--- src/rtl/cpu_0_oci_dct_pkg.sv ---
// Shared constants and FSM encoding for the OCI DCT trace-atom packer.
package cpu_0_oci_dct_pkg;

    localparam int unsigned SLOTS  = 15;
    localparam int unsigned ATOM_W = 2;
    localparam int unsigned CNT_W  = 4;
    localparam int unsigned BUF_W  = SLOTS * ATOM_W;

    typedef enum logic [1:0] {
        PACK  = 2'd0,
        FLUSH = 2'd1,
        DONE  = 2'd2
    } dct_state_e;

endpackage

--- src/rtl/cpu_0_oci_dct_packer_if.sv ---
// Atom requester and packed-word handshake bundle of the DCT packer.
interface cpu_0_oci_dct_packer_if;
    import cpu_0_oci_dct_pkg::*;

    logic              it_valid;
    logic [ATOM_W-1:0] it_atom;
    logic              it_ready;
    logic              dt_valid;
    logic [ATOM_W-1:0] dt_atom;
    logic              dt_ready;
    logic              out_valid;
    logic              out_ready;
    logic [BUF_W-1:0]  out_buffer;
    logic [CNT_W-1:0]  out_count;

    modport master (
        output it_valid, it_atom, dt_valid, dt_atom, out_ready,
        input  it_ready, dt_ready, out_valid, out_buffer, out_count
    );

    modport slave (
        input  it_valid, it_atom, dt_valid, dt_atom, out_ready,
        output it_ready, dt_ready, out_valid, out_buffer, out_count
    );

endinterface

--- src/rtl/cpu_0_oci_dct_rr_arb.sv ---
// Two-way round-robin grant; pointer moves to the other requester after any grant.
module cpu_0_oci_dct_rr_arb (
    input  logic clk,
    input  logic reset,
    input  logic en_i,
    input  logic req_it_i,
    input  logic req_dt_i,
    output logic gnt_it_o,
    output logic gnt_dt_o
);

    logic ptr_dt_q, ptr_dt_d;

    always_comb begin
        gnt_it_o = en_i & req_it_i & (~req_dt_i | ~ptr_dt_q);
        gnt_dt_o = en_i & req_dt_i & (~req_it_i |  ptr_dt_q);
        ptr_dt_d = ptr_dt_q;
        if (gnt_it_o)      ptr_dt_d = 1'b1;
        else if (gnt_dt_o) ptr_dt_d = 1'b0;
    end

    always_ff @(posedge clk) begin
        if (reset) ptr_dt_q <= 1'b0;
        else       ptr_dt_q <= ptr_dt_d;
    end

endmodule

--- src/rtl/cpu_0_oci_dct_packer.sv ---
// OCI DCT trace-atom packer: arbitrates it/dt atoms into 15x2-bit words.
// Optional CPU_0_OCI_DCT_STALL_CNT_EN adds a saturating stall_cnt output.
module cpu_0_oci_dct_packer
    import cpu_0_oci_dct_pkg::*;
(
    input  logic                 clk,
    input  logic                 reset,
    cpu_0_oci_dct_packer_if.slave bus,
    input  logic                 flush,
    output logic                 flush_done,
    output logic [BUF_W-1:0]     dct_buffer,
    output logic [CNT_W-1:0]     dct_count
`ifdef CPU_0_OCI_DCT_STALL_CNT_EN
    ,
    output logic [15:0]          stall_cnt
`endif
);

    dct_state_e        state_q, state_d;
    logic [BUF_W-1:0]  buf_q, buf_d;
    logic [CNT_W-1:0]  cnt_q, cnt_d;
    logic              ov_q, ov_d;
    logic [BUF_W-1:0]  ob_q, ob_d;
    logic [CNT_W-1:0]  oc_q, oc_d;
    logic              fd_q, fd_d;
    logic              accept_en, out_free, load, gnt_it, gnt_dt;
    logic [ATOM_W-1:0] atom;

    cpu_0_oci_dct_rr_arb u_arb (
        .clk      (clk),
        .reset    (reset),
        .en_i     (accept_en),
        .req_it_i (bus.it_valid),
        .req_dt_i (bus.dt_valid),
        .gnt_it_o (gnt_it),
        .gnt_dt_o (gnt_dt)
    );

    always_ff @(posedge clk) begin
        if (reset) state_q <= PACK;
        else       state_q <= state_d;
    end

    always_comb begin
        state_d = state_q;
        unique case (state_q)
            PACK:    if (flush) state_d = FLUSH;
            FLUSH:   if (cnt_q == '0 || load) state_d = DONE;
            DONE:    if (!flush) state_d = PACK;
            default: state_d = PACK;
        endcase
    end

    // A word leaves when full, or whatever is left once flushing has begun.
    always_comb begin
        accept_en = ~reset & (state_q == PACK) & (cnt_q < CNT_W'(SLOTS));
        out_free  = ~ov_q | bus.out_ready;
        load      = out_free & (cnt_q != '0) &
                    ((cnt_q == CNT_W'(SLOTS)) | (state_q == FLUSH));
        fd_d      = (state_q == FLUSH) & (state_d == DONE);
    end

    always_comb begin
        buf_d = buf_q;
        cnt_d = cnt_q;
        ov_d  = ov_q & ~bus.out_ready;
        ob_d  = ob_q;
        oc_d  = oc_q;
        atom  = gnt_dt ? bus.dt_atom : bus.it_atom;
        if (load) begin
            ov_d  = 1'b1;
            ob_d  = buf_q;
            oc_d  = cnt_q;
            buf_d = '0;
            cnt_d = '0;
        end else if (gnt_it | gnt_dt) begin
            for (int unsigned k = 0; k < SLOTS; k++)
                if (cnt_q == CNT_W'(k)) buf_d[k*ATOM_W +: ATOM_W] = atom;
            cnt_d = cnt_q + 1'b1;
        end
    end

    always_ff @(posedge clk) begin
        if (reset) begin
            buf_q <= '0;
            cnt_q <= '0;
            ov_q  <= 1'b0;
            ob_q  <= '0;
            oc_q  <= '0;
            fd_q  <= 1'b0;
        end else begin
            buf_q <= buf_d;
            cnt_q <= cnt_d;
            ov_q  <= ov_d;
            ob_q  <= ob_d;
            oc_q  <= oc_d;
            fd_q  <= fd_d;
        end
    end

    assign bus.it_ready   = gnt_it;
    assign bus.dt_ready   = gnt_dt;
    assign bus.out_valid  = ov_q;
    assign bus.out_buffer = ob_q;
    assign bus.out_count  = oc_q;
    assign flush_done     = fd_q;
    assign dct_buffer     = buf_q;
    assign dct_count      = cnt_q;

`ifdef CPU_0_OCI_DCT_STALL_CNT_EN
    logic [15:0] stall_q, stall_d;

    always_comb begin
        stall_d = stall_q;
        if ((bus.it_valid | bus.dt_valid) & ~(gnt_it | gnt_dt) & (stall_q != '1))
            stall_d = stall_q + 16'd1;
    end

    always_ff @(posedge clk) begin
        if (reset) stall_q <= '0;
        else       stall_q <= stall_d;
    end

    assign stall_cnt = stall_q;
`endif

endmodule

--- src/flat_wrapper.sv ---
// flat-port wrapper written by rule: the top's interface ports become plain ports
module cpu_0_oci_dct_packer_flat import cpu_0_oci_dct_pkg::*;
  (clk, reset, flush, flush_done, dct_buffer, dct_count, bus_it_valid, bus_it_atom, bus_dt_valid, bus_dt_atom, bus_out_ready, bus_it_ready, bus_dt_ready, bus_out_valid, bus_out_buffer, bus_out_count);
  cpu_0_oci_dct_packer_if bus_i ();
  input  logic clk;
  input  logic reset;
  input  logic flush;
  output logic flush_done;
  output logic [BUF_W-1:0] dct_buffer;
  output logic [CNT_W-1:0] dct_count;
  input wire logic [$bits(bus_i.it_valid)-1:0] bus_it_valid;
  input wire logic [$bits(bus_i.it_atom)-1:0] bus_it_atom;
  input wire logic [$bits(bus_i.dt_valid)-1:0] bus_dt_valid;
  input wire logic [$bits(bus_i.dt_atom)-1:0] bus_dt_atom;
  input wire logic [$bits(bus_i.out_ready)-1:0] bus_out_ready;
  output wire logic [$bits(bus_i.it_ready)-1:0] bus_it_ready;
  output wire logic [$bits(bus_i.dt_ready)-1:0] bus_dt_ready;
  output wire logic [$bits(bus_i.out_valid)-1:0] bus_out_valid;
  output wire logic [$bits(bus_i.out_buffer)-1:0] bus_out_buffer;
  output wire logic [$bits(bus_i.out_count)-1:0] bus_out_count;
  assign bus_i.it_valid = bus_it_valid;
  assign bus_i.it_atom = bus_it_atom;
  assign bus_i.dt_valid = bus_dt_valid;
  assign bus_i.dt_atom = bus_dt_atom;
  assign bus_i.out_ready = bus_out_ready;
  assign bus_it_ready = bus_i.it_ready;
  assign bus_dt_ready = bus_i.dt_ready;
  assign bus_out_valid = bus_i.out_valid;
  assign bus_out_buffer = bus_i.out_buffer;
  assign bus_out_count = bus_i.out_count;
  cpu_0_oci_dct_packer u_core (.clk(clk), .reset(reset), .bus(bus_i), .flush(flush), .flush_done(flush_done), .dct_buffer(dct_buffer), .dct_count(dct_count));
endmodule
--- config.mk ---
export PLATFORM = asap7
export DESIGN_NAME = cpu_0_oci_dct_packer_flat
export DESIGN_NICKNAME = d
export VERILOG_FILES = /design/src/rtl/cpu_0_oci_dct_pkg.sv /design/src/rtl/cpu_0_oci_dct_packer_if.sv /design/src/rtl/cpu_0_oci_dct_rr_arb.sv /design/src/rtl/cpu_0_oci_dct_packer.sv /design/src/flat_wrapper.sv
export SDC_FILE = /design/constraint.sdc
export NUM_CORES = 1
export LEC_CHECK = 0
export BUFFER_PORTS_ARGS = -buffer_cell BUFx2_ASAP7_75t_R
export CAP_MARGIN = 20
export CELL_PAD_IN_SITES_DETAIL_PLACEMENT = 0
export CELL_PAD_IN_SITES_GLOBAL_PLACEMENT = 1
export CORE_ASPECT_RATIO = 0.75
export CORE_MARGIN = 2.5
export CORE_UTILIZATION = 30
export CORNER = BC
export CTS_CLUSTER_SIZE = 14
export DETAILED_ROUTE_END_ITERATION = 10
export GPL_TIMING_DRIVEN = 0
export PLACE_DENSITY_LB_ADDON = 0.1
export SETUP_SLACK_MARGIN = 30.0
export SYNTH_ARGS = -nofsm -noshare
export SYNTH_HDL_FRONTEND = slang
export SYNTH_SLANG_ARGS = --single-unit
--- constraint.sdc ---
# times in ps, capacitances in fF
create_clock -name clk -period 210 [get_ports clk]
set_input_delay 21 -clock clk [delete_from_list [all_inputs] [get_ports clk]]
set_output_delay 21 -clock clk [all_outputs]
set_load 5 [all_outputs]
==> qor.yml, run 1 <==
status: "finished with violations"
violations: "negative setup slack"
grt_overflow: 0
yosysTopAreaCell: "DFFHQNx1"
p_clk_frac: 0.328
crit_family: "simple AND/OR/NAND/NOR gates"
synth_nets: 368
critPathBufInv: 2
maxSlewHeadroom: 0.878
syn2layout_area_growth_pct: 28.1
internal_power_w: 0.000848
drt_iter0_markers: 49
dr.pass1.iters: 3
antenna_cells: 0
drive_above_1_share: 0.400
ys.flop_type: "DFFHQNx1"
synth-async-reset-ratio: 0
worst_pin_slew_ps: 39.0
reg2reg_slack_ps: 2
nets: 479
synth_cells: 358
synth_area_leaders: "DFFHQNx1, OA211x2, AOI21x1"
clock_skew_ps: 2.77
dr_total_vias: 3372
io-pin-count: 82
cts.sinks: 73
min_to: "u_core.bus.out_buffer[20]$_SDFFE_PP0P_"
portBuffers: 81
hold_ws_ps: 12.2
ir_drop_mv: 5.43
min_path_type: "in -> reg"
setup_viol: 2
synth.most_common_cell: "INVx1"
finalHoldViolations: 0
cp_common_cell: "BUFx6f"
cp-start-kind: "flop"
drc_errors: 0
core_area_sq_um: 150
vias_per_cell: 6.12
yosys_warnings: 1
cp_max_fo: 3
synthDistinctLibCells: 29
gp_congestion: 0.541
ys_seq_elements: 73
grt_max_degree: 12
crit_slowest_cell: "DFFHQNx1"
post-route-period-util: 1.07
setup_slack_ps: -15.0
hpwlAfterDp_um: 878
clock_path_buffers: 2
rsz0062_at_grt: "true"
cts_tree: "done"
cts_made_buffers: 9
die_h_um: 15.7
pwr-share-comb: 0.180
power.share.switching: 0.275
pwr-share-seq: 0.492
h-tree-depth: 3
postSynthAreaPerCell_sq_um: 0.129
pre_cts_ws_ps: -4.07
maxSlewViolCount: 0
wl_um: 1190
syn_area_sq_um: 46.1
critPathRequiredTime_ps: 189
leakage_nw: 38.3
ys_top_cells_by_count: "INVx1, DFFHQNx1, NAND2x1, OA211x2"
wl_per_cell_um: 2.16
dieArea_sq_um: 304
cts_root_buf: "BUFx4"
hold_depth: 4
seq_area_sq_um: 21.3
yosysTopAreaCellShare: 0.462
power_density_nw_per_um2: 19800
finalPower_w: 0.00117
path_clk_slew_ps: 18
row_count: 39
clk_latency_ps: 48
min_period_ps: 225
fp.dieW_um: 19.3
fmax_mhz: 4440
multi_input_area_sq_um: 19.0
fin_cells: 551
start_util: 0.307
p_sw_w: 0.000321
grt_pass1_wl_um: 1810
n_fill_cell: 827
grt_pass1_vias: 3190
grt.total_usage: 0.0485
seq_area_frac_synth: 0.462
arrival_ps: 204
drv_cap: 0
r2r_cells: 9
ant_nets: 0
placed_cells: 517
timing.rr.end: "u_core.dct_buffer[18]$_SDFFE_PP0P_"
worstPathCellList: "BUFx6f > OR4x1 > AND4x2 > OA211x2 > BUFx6f"
regToRegStartpoint: "u_core.dct_count[1]$_SDFFE_PP0P_"
hp-start: "reset"
max_stage_delay_ps: 43
worst-setup-path-type: "reg -> out"
crit_path_end_kind: "output port"
-- sequential cells by signal, summed over array words and instances (netlist names) --
register,cells
u_core.bus.out_buffer,30
u_core.bus.out_count,4
u_core.bus.out_valid,1
u_core.dct_buffer,30
u_core.dct_count,4
u_core.flush_done,1
u_core.state_q,2
u_core.u_arb.ptr_dt_q,1
-- worst max path at each step --
stage / cells past startpoint / to / slack [ps] / start
after floorplan: 7 / u_core.dct_buffer[12]$_SDFFE_PP0P_ / 14 / u_core.dct_count[3]$_SDFFE_PP0P_
after global placement: 7 / u_core.dct_buffer[9]$_SDFFE_PP0P_ / -5 / u_core.dct_count[3]$_SDFFE_PP0P_
after detailed placement: 7 / u_core.dct_buffer[9]$_SDFFE_PP0P_ / -4 / u_core.dct_count[3]$_SDFFE_PP0P_
after CTS: 5 / bus_it_ready / -19 / u_core.dct_count[3]$_SDFFE_PP0P_
after global routing: 5 / bus_it_ready / -24 / u_core.dct_count[3]$_SDFFE_PP0P_
final: 5 / bus_it_ready / -15 / u_core.dct_count[3]$_SDFFE_PP0P_
-- power by group through the flow --
stage / Clock [W] / Sequential (W) / Combinational (W)
final: 0.000383 / 0.000575 / 0.000211
after floorplan: 0 / 0.000592 / 0.000147
after global routing: 0.000406 / 0.000576 / 0.000222
after global placement: 0 / 0.000594 / 0.000190
after detailed placement: 0 / 0.000594 / 0.000190
after CTS: 0.000390 / 0.000575 / 0.000212
-- layout make-up --
| class | count | area share |
|---|---|---|
| flip-flops and latches | 73 | 0.361 |
| multi-input cells | 186 | 0.322 |
| repair buffers | 100 | 0.140 |
| inverters | 77 | 0.0578 |
| plain buffers | 22 | 0.0509 |
| well taps | 78 | 0.0385 |
| clock buffers | 14 | 0.0286 |
| clock inverters | 1 | 0.00123 |
-- stage by stage --
step,area [sq um],TNS (ps),util
after floorplan,46.3,0,-
after global placement,54.5,-82.5,0.363
after detailed placement,54.5,-64.5,0.363
after CTS,59.0,-35.7,0.393
after global routing,59.0,-93.3,0.393
final,59.0,-27.5,0.393
-- layout by cell type, fill, tap and decap left out --
master     n
BUFx3     12
AO21x1    34
OA22x2     1
OR4x1     12
OA211x2   36
AO32x1     1
NOR2x1     6
INVx2      3
NAND2x2    1
OR3x1      6
BUFx12     2
BUFx4      9
OAI22x1    1
AND4x1     1
AND3x1     4
BUFx4f     3
AOI21x1   34
INVx3      1
NOR2x2     1
OAI21x1    2
AND4x2     1
AOI211x1   1
OA21x2     2
OR2x2      2
OR5x1      1
DFFHQNx2   2
BUFx2     87
AND2x2     1
DFFHQNx1  71
INVx1     74
BUFx6f    19
NAND2x1   36
AO21x2     2
BUFx12f    4
-- cell families after synthesis --
kind of cell / count (synthesis) / share of synthesized area
AO/OA/AOI/OAI: 114 / 0.268
AND/OR/NAND/NOR: 72 / 0.145
flip-flops: 73 / 0.462
buffers and inverters: 99 / 0.126
-- layer usage --
metal,share of wire,wire length [um],GRT usage,vias up
M1,-,-,-,1395
M2,0.44,524,0.110,1762
M3,0.40,471,0.0799,167
M4,0.12,143,0.0335,48
M5,0.042,50,0.0164,0
M6,0,0,0,0
M7,0,0,0,-
-- repair_timing --
item	4_1_cts	5_1_grt
gates resized for setup	24	0
pin swaps	6	3
setup buffers	13	1
endpoints found under the setup margin	65	70
endpoints found under the hold margin	2	0
cloned	3	0
hold buffers	2	0
-- worst min-delay path, cell delays in order --
cell     delay [ps]
BUFx2            11
BUFx3            19
AO21x1           14
AOI21x1           6
Note: power is estimated with default switching activity, not from simulation.
==> run 2, diff against run 1 <==
--- a/config.mk
+++ b/config.mk
@@ -5,6 +5,7 @@
 export SDC_FILE = /design/constraint.sdc
 export NUM_CORES = 1
 export LEC_CHECK = 0
+export ABC_AREA = 1
 export BUFFER_PORTS_ARGS = -buffer_cell BUFx2_ASAP7_75t_R
 export CAP_MARGIN = 20
 export CELL_PAD_IN_SITES_DETAIL_PLACEMENT = 0
@@ -17,6 +18,7 @@
 export DETAILED_ROUTE_END_ITERATION = 10
 export GPL_TIMING_DRIVEN = 0
 export PLACE_DENSITY_LB_ADDON = 0.1
+export RECOVER_POWER = 50
 export SETUP_SLACK_MARGIN = 30.0
 export SYNTH_ARGS = -nofsm -noshare
 export SYNTH_HDL_FRONTEND = slang
==> qor.yml, run 2 <==
grt_overflow: 0  # unchanged
clk_latency_ps: 47  # about the same
synth_cells: 407  # +14%
hold_ws_ps: 6.40  # -5.83 ps
cts_root_buf: "BUFx4"
yosysTopAreaCellShare: 0.427  # -0.0343
synth.most_common_cell: "INVx1"
maxSlewViolCount: 0  # unchanged
drive_above_1_share: 0.536  # +0.137
seq_area_frac_synth: 0.427  # -0.0343
critPathLaunch: "u_core.dct_count[2]$_SDFFE_PP0P_"
dieArea_sq_um: 321  # +5.7%
setup_viol: 0  # -2
critPathRequiredTime_ps: 249  # +60 ps
worst-setup-path-type: "reg -> reg"
postSynthAreaPerCell_sq_um: 0.122  # -5.0%
synthDistinctLibCells: 21  # -28%
pwr-share-seq: 0.463  # -0.029
worst_pin_slew_ps: 67.4  # +28.4 ps
cp-start-kind: "flop"
layout_common_cells: "BUFx2, INVx1, OA21x2"
synth-async-reset-ratio: 0  # unchanged
status: "complete, no violations"
max_stage_delay_ps: 51  # +8 ps
ys_seq_elements: 73  # unchanged
post-route-period-util: 0.958  # -0.113
fin_tns_setup_ps: 0  # +27.5 ps
ys_top_cells_by_count: "INVx1, DFFHQNx1, OA21x2, NOR2x1, NAND2x1"
dr_total_vias: 3793  # +12%
yosys_warnings: 1  # unchanged
syn2layout_area_growth_pct: 40.0
regToRegStartpoint: "u_core.dct_count[2]$_SDFFE_PP0P_"
crit_path_end_kind: "flop"
internal_power_w: 0.000865  # +2.1%
clock_skew_ps: 2.82  # +0.0493 ps
path_clk_slew_ps: 17  # about the same
cp_common_cell: "BUFx6f"
grt_pass1_wl_um: 1990  # +10%
cts_tree: "done"
hpwlAfterDp_um: 956  # +8.9%
dr.pass1.iters: 2  # -1
leakage_nw: 51.3  # +34%
drc_errors: 0  # unchanged
fmax_mhz: 4970  # +12%
h-tree-depth: 3  # unchanged
drt_iter0_markers: 42  # -14%
wl_um: 1350  # +13%
cp_max_fo: 5  # +2
r2r_cells: 10  # +1
rsz0062_at_grt: "true"
timing.rr.end: "u_core.bus.out_buffer[13]$_SDFFE_PP0P_"
ys.flop_type: "DFFHQNx1"
synth_nets: 417  # +13%
grt.total_usage: 0.0505  # +0.00202
vias_per_cell: 5.86  # -4.2%
min_path_type: "in -> reg"
gp_congestion: 0.536  # -0.94%
power.share.switching: 0.296  # +0.0218
drv_cap: 0  # unchanged
syn_area_sq_um: 49.8  # +8.0%
critPathCapture: "u_core.bus.out_buffer[13]$_SDFFE_PP0P_"
ir_drop_mv: 5.28  # -2.8%
core_area_sq_um: 160  # +6.4%
cts.sinks: 73  # unchanged
die_h_um: 16.2  # +2.7%
finalHoldViolations: 0  # unchanged
arrival_ps: 241  # +37 ps
maxSlewHeadroom: 0.789  # -0.0888
portBuffers: 81  # unchanged
min_period_ps: 201  # -23.7 ps
reg2reg_slack_ps: 9  # +7 ps
synth_area_leaders: "DFFHQNx1, OA21x2, NOR2x1"
fp.dieW_um: 19.9  # +2.9%
yosysTopAreaCell: "DFFHQNx1"
grt_max_degree: 12  # unchanged
power_density_nw_per_um2: 17600  # -11%
wl_per_cell_um: 2.08  # -3.6%
pwr-share-comb: 0.266  # +0.086
p_clk_frac: 0.271  # -0.057
p_sw_w: 0.000365  # +14%
grt_pass1_vias: 3617  # +13%
nets: 572  # +19%
antenna_cells: 0  # unchanged
worstPathCellList: "BUFx6f > AND2x4 > AND2x4 > NOR2x2 > NAND2x2 > BUFx3 > BUFx6f > BUFx6f > OA21x2 > OA21x2"
finalPower_w: 0.00123  # +5.3%
cts_made_buffers: 9  # unchanged
crit_slowest_cell: "DFFHQNx2"
final_common_cell: "BUFx2"
io-pin-count: 82  # unchanged
fin_util: 0.436  # +0.0430
row_count: 40  # +2.6%
clock_path_buffers: 2  # unchanged
ant_nets: 0  # unchanged
start_util: 0.312  # +0.00457
[run 2: through the flow]
step | worst slack, ps | instance area, sq um | std cells
after global placement | -20.3 | 58.3 | 568
after CTS | 8.28 | 66.8 | 635
after global routing | 0.896 | 69.7 | 647
final | 8.72 | 69.7 | 647
after detailed placement | -20.2 | 58.3 | 568
after floorplan | -2.93 | 50.1 | 407
[run 2: critical path: cells and delay by family (launching register included)]
family	cells	cell delay (ps)
compound gates	2	31
simple gates	4	50
flops	1	51
buf+inv	4	58
[run 2: cell type report]
cell class                      count  area, sq um
Buffer                             15         2.83
Clock buffer                       14         1.37
Clock inverter                      2        0.146
Fill cell                         879         90.1
Inverter                           87         4.05
Multi-Input combinational cell    232         24.6
Sequential cell                    73         21.3
Tap cell                           80         2.33
Timing Repair Buffer              144         13.0
[run 2: how the worst min path moves through the flow]
stage                     startpoint                            to  slack (ps)  cells after the start
after floorplan                reset  u_core.state_q[0]$_SDFF_PP0_          16                      1
after global placement         reset  u_core.state_q[0]$_SDFF_PP0_          35                      2
after detailed placement       reset  u_core.state_q[0]$_SDFF_PP0_          35                      2
after CTS                      flush  u_core.state_q[1]$_SDFF_PP0_           4                      4
after global routing           flush  u_core.state_q[1]$_SDFF_PP0_           4                      4
final                          flush  u_core.state_q[1]$_SDFF_PP0_           6                      4
[run 2: cells by family after synthesis]
kind of cell    count (synthesis)  synth area share
xor+xnor                        1           0.00322
compound gates                116             0.253
buf+inv                       102             0.104
flops                          73             0.427
simple gates                  115             0.213
[run 2: layer usage]
| layer | global-route usage | vias to the layer above | wire length, um |
|---|---|---|---|
| M1 | - | 1555 | - |
| M2 | 0.110 | 2040 | 577 |
| M3 | 0.0920 | 141 | 591 |
| M4 | 0.0284 | 57 | 116 |
| M5 | 0.0170 | 0 | 61 |
| M6 | 0 | 0 | 0 |
| M7 | 0 | - | 0 |
[run 2: what timing repair did]
item                                   in CTS  in global routing
resized for setup                          62                 40
cloned                                      8                  2
hold buffers                                4                  0
pin swaps                                  58                 25
setup endpoints to repair                  75                 78
endpoints found under the hold margin       3                  0
setup buffers                              39                 10
[run 2: power by group through the flow]
| stage | logic [W] | clock network [W] | registers (W) |
|---|---|---|---|
| floorplan | 0.000188 | 0 | 0.000589 |
| global placement | 0.000235 | 0 | 0.000590 |
| detailed placement | 0.000235 | 0 | 0.000590 |
| CTS | 0.000300 | 0.000344 | 0.000569 |
| global route | 0.000341 | 0.000358 | 0.000569 |
| finish | 0.000328 | 0.000334 | 0.000569 |
==> run 3, diff against run 2 <==
==> constraint.sdc (replaced) <==
# times in ps, capacitances in fF
create_clock -name clk -period 230 [get_ports clk]
set_input_delay 23 -clock clk [delete_from_list [all_inputs] [get_ports clk]]
set_output_delay 23 -clock clk [all_outputs]
set_load 5 [all_outputs]
==> qor.yml, run 3 (synthesis results as in run 2) <==
clk_latency_ps: 48  # about the same
maxSlewViolCount: 0  # unchanged
post-route-period-util: 0.879  # -0.0794
worst_pin_slew_ps: 63.1  # -4.34 ps
power_density_nw_per_um2: 18800  # +6.7%
cp_max_fo: 4  # -1
portBuffers: 81  # unchanged
finalHoldViolations: 0  # unchanged
arrival_ps: 242  # +2 ps
grt_overflow: 0  # unchanged
wl_m3_um: 522  # -12%
setup_slack_ps: 27.8  # +19.1 ps
syn2layout_area_growth_pct: 30.0
gp_congestion: 0.536  # unchanged
cts.sinks: 73  # unchanged
wl_per_cell_um: 2.02  # -2.9%
setup_viol: 0  # unchanged
drive_above_1_share: 0.475  # -0.0611
routedLengthm2_um: 558  # -3.3%
max_stage_delay_ps: 54  # +2 ps
drc_errors: 0  # unchanged
fmax_mhz: 4950  # -0.44%
m4RoutedLength_um: 114  # -1.7%
layout_common_cells: "BUFx2, INVx1, OA21x2, DFFHQNx1, NOR2x1"
core_area_sq_um: 160  # unchanged
worstPathCellList: "NOR2x2 > NAND2x2 > NAND2x2 > BUFx6f > AOI211x1 > NAND2x1 > AND2x2 > NOR2x1"
rsz0062_at_grt: "true"
leakage_nw: 43.5  # -15%
grt_pass1_vias: 3375  # -6.7%
io-pin-count: 82  # unchanged
cp-start-kind: "flop"
ant_nets: 0  # unchanged
path_clk_slew_ps: 18  # about the same
hpwlAfterDp_um: 958  # +0.19%
wl_um: 1260  # -6.8%
drt_iter0_markers: 59  # +40%
grt_max_degree: 13  # +1
row_count: 40  # unchanged
grt_pass1_wl_um: 1870  # -6.0%
maxSlewHeadroom: 0.803  # +0.0136
min_period_ps: 202  # +0.897 ps
placed_cells: 568  # unchanged
fin_cells: 621  # -4.0%
routed.top_layer: "M5"
cts_made_buffers: 9  # unchanged
antenna_cells: 0  # unchanged
grt.total_usage: 0.0472  # -0.00322
fin_util: 0.405  # -0.0311
vias_per_cell: 5.84  # -0.46%
crit_family: "simple AND/OR/NAND/NOR gates"
worst-setup-path-type: "reg -> reg"
h-tree-depth: 3  # unchanged
crit_path_end_kind: "flop"
min_path_type: "in -> reg"
clock_path_buffers: 2  # unchanged
start_util: 0.312  # unchanged
final_common_cell: "BUFx2"
clock_skew_ps: 2.70  # -0.124 ps
status: "complete, no violations"
fp.dieW_um: 19.9  # unchanged
cts_tree: "done"
drv_cap: 0  # unchanged
cp_common_cell: "NAND2x2"
dr_total_vias: 3624  # -4.5%
dieArea_sq_um: 321  # unchanged
crit_slowest_cell: "DFFHQNx1"
nets: 546  # -4.5%
critPathBufInv: 1  # -3
ir_drop_mv: 5.58  # +5.7%
cts_root_buf: "BUFx4"
dr.pass1.iters: 4  # +2
n_fill_cell: 876  # -0.34%
critPathRequiredTime_ps: 270  # +21 ps
die_h_um: 16.2  # unchanged
fin_tns_setup_ps: 0  # unchanged
pre_cts_ws_ps: 2.39  # +22.6 ps
-- run 3: cell types whose count changed in the layout (fill, tap and decap cells not counted), sizes merged --
cell  before  now
BUF      173  148
INV       89   88
-- run 3: per-layer routing --
metal,vias up,GRT usage
M1,1503,-
M2,1926,0.106
M3,140,0.0803
M4,55,0.0293
M5,0,0.0181
M6,0,0
M7,-,0
-- run 3: worst min-delay path, cell delays in order --
cell and delay (ps):
BUFx2 10, BUFx2 14, NAND3x1 13, OAI22x1 7
-- run 3: final cells by class --
| type | count | area, sq um | share of cell area |
|---|---|---|---|
| Clock inverter | 1 | 0.0729 | 0.00113 |
| Tap cell | 80 | 2.33 | 0.0360 |
| Timing Repair Buffer | 118 | 9.39 | 0.145 |
| Sequential cell | 73 | 21.3 | 0.329 |
| Multi-Input combinational cell | 232 | 23.6 | 0.365 |
| Clock buffer | 15 | 2.41 | 0.0372 |
| Buffer | 15 | 1.68 | 0.0259 |
| Inverter | 87 | 3.91 | 0.0603 |
-- run 3: timing repair --
item / CTS / global route
pin swaps: 12 / 21
hold buffers: 4 / 0
gates cloned: 1 / 2
endpoints found under the hold margin: 3 / 0
endpoints found under the setup margin: 68 / 62
resized for setup: 18 / 15
setup buffers: 15 / 15
-- run 3: path summary, 6_finish.rpt --
kind | from | endpoint | slack, ps | depth (start not counted)
setup / recovery | u_core.dct_count[2]$_SDFFE_PP0P_ | u_core.dct_buffer[27]$_SDFFE_PP0P_ | 28 | 8
hold / removal | flush | u_core.state_q[1]$_SDFF_PP0_ | 6 | 4
setup reg to reg | u_core.dct_count[2]$_SDFFE_PP0P_ | u_core.dct_buffer[27]$_SDFFE_PP0P_ | 28 | 8
hold reg to reg | u_core.dct_buffer[1]$_SDFFE_PP0P_ | u_core.dct_buffer[1]$_SDFFE_PP0P_ | 46 | 2
-- run 3: power by group --
part | total, W | switching (W) | internal, W
clock | 0.000458 | 0.000178 | 0.000280
combinational | 0.000242 | 0.000136 | 0.000105
sequential | 0.000519 | 0.00000929 | 0.000510
total | 0.00122 | 0.000324 | 0.000895
-- run 3: stage by stage --
step           power [W]  cell area [sq um]  hold WS, ps
4_1_cts          0.00121               62.8         4.87
2_1_floorplan   0.000706               49.9         17.7
3_3_place_gp    0.000749               58.1         35.5
5_1_grt          0.00125               64.7         4.69
6_report         0.00122               64.7         5.99
3_5_place_dp    0.000749               58.1         35.8
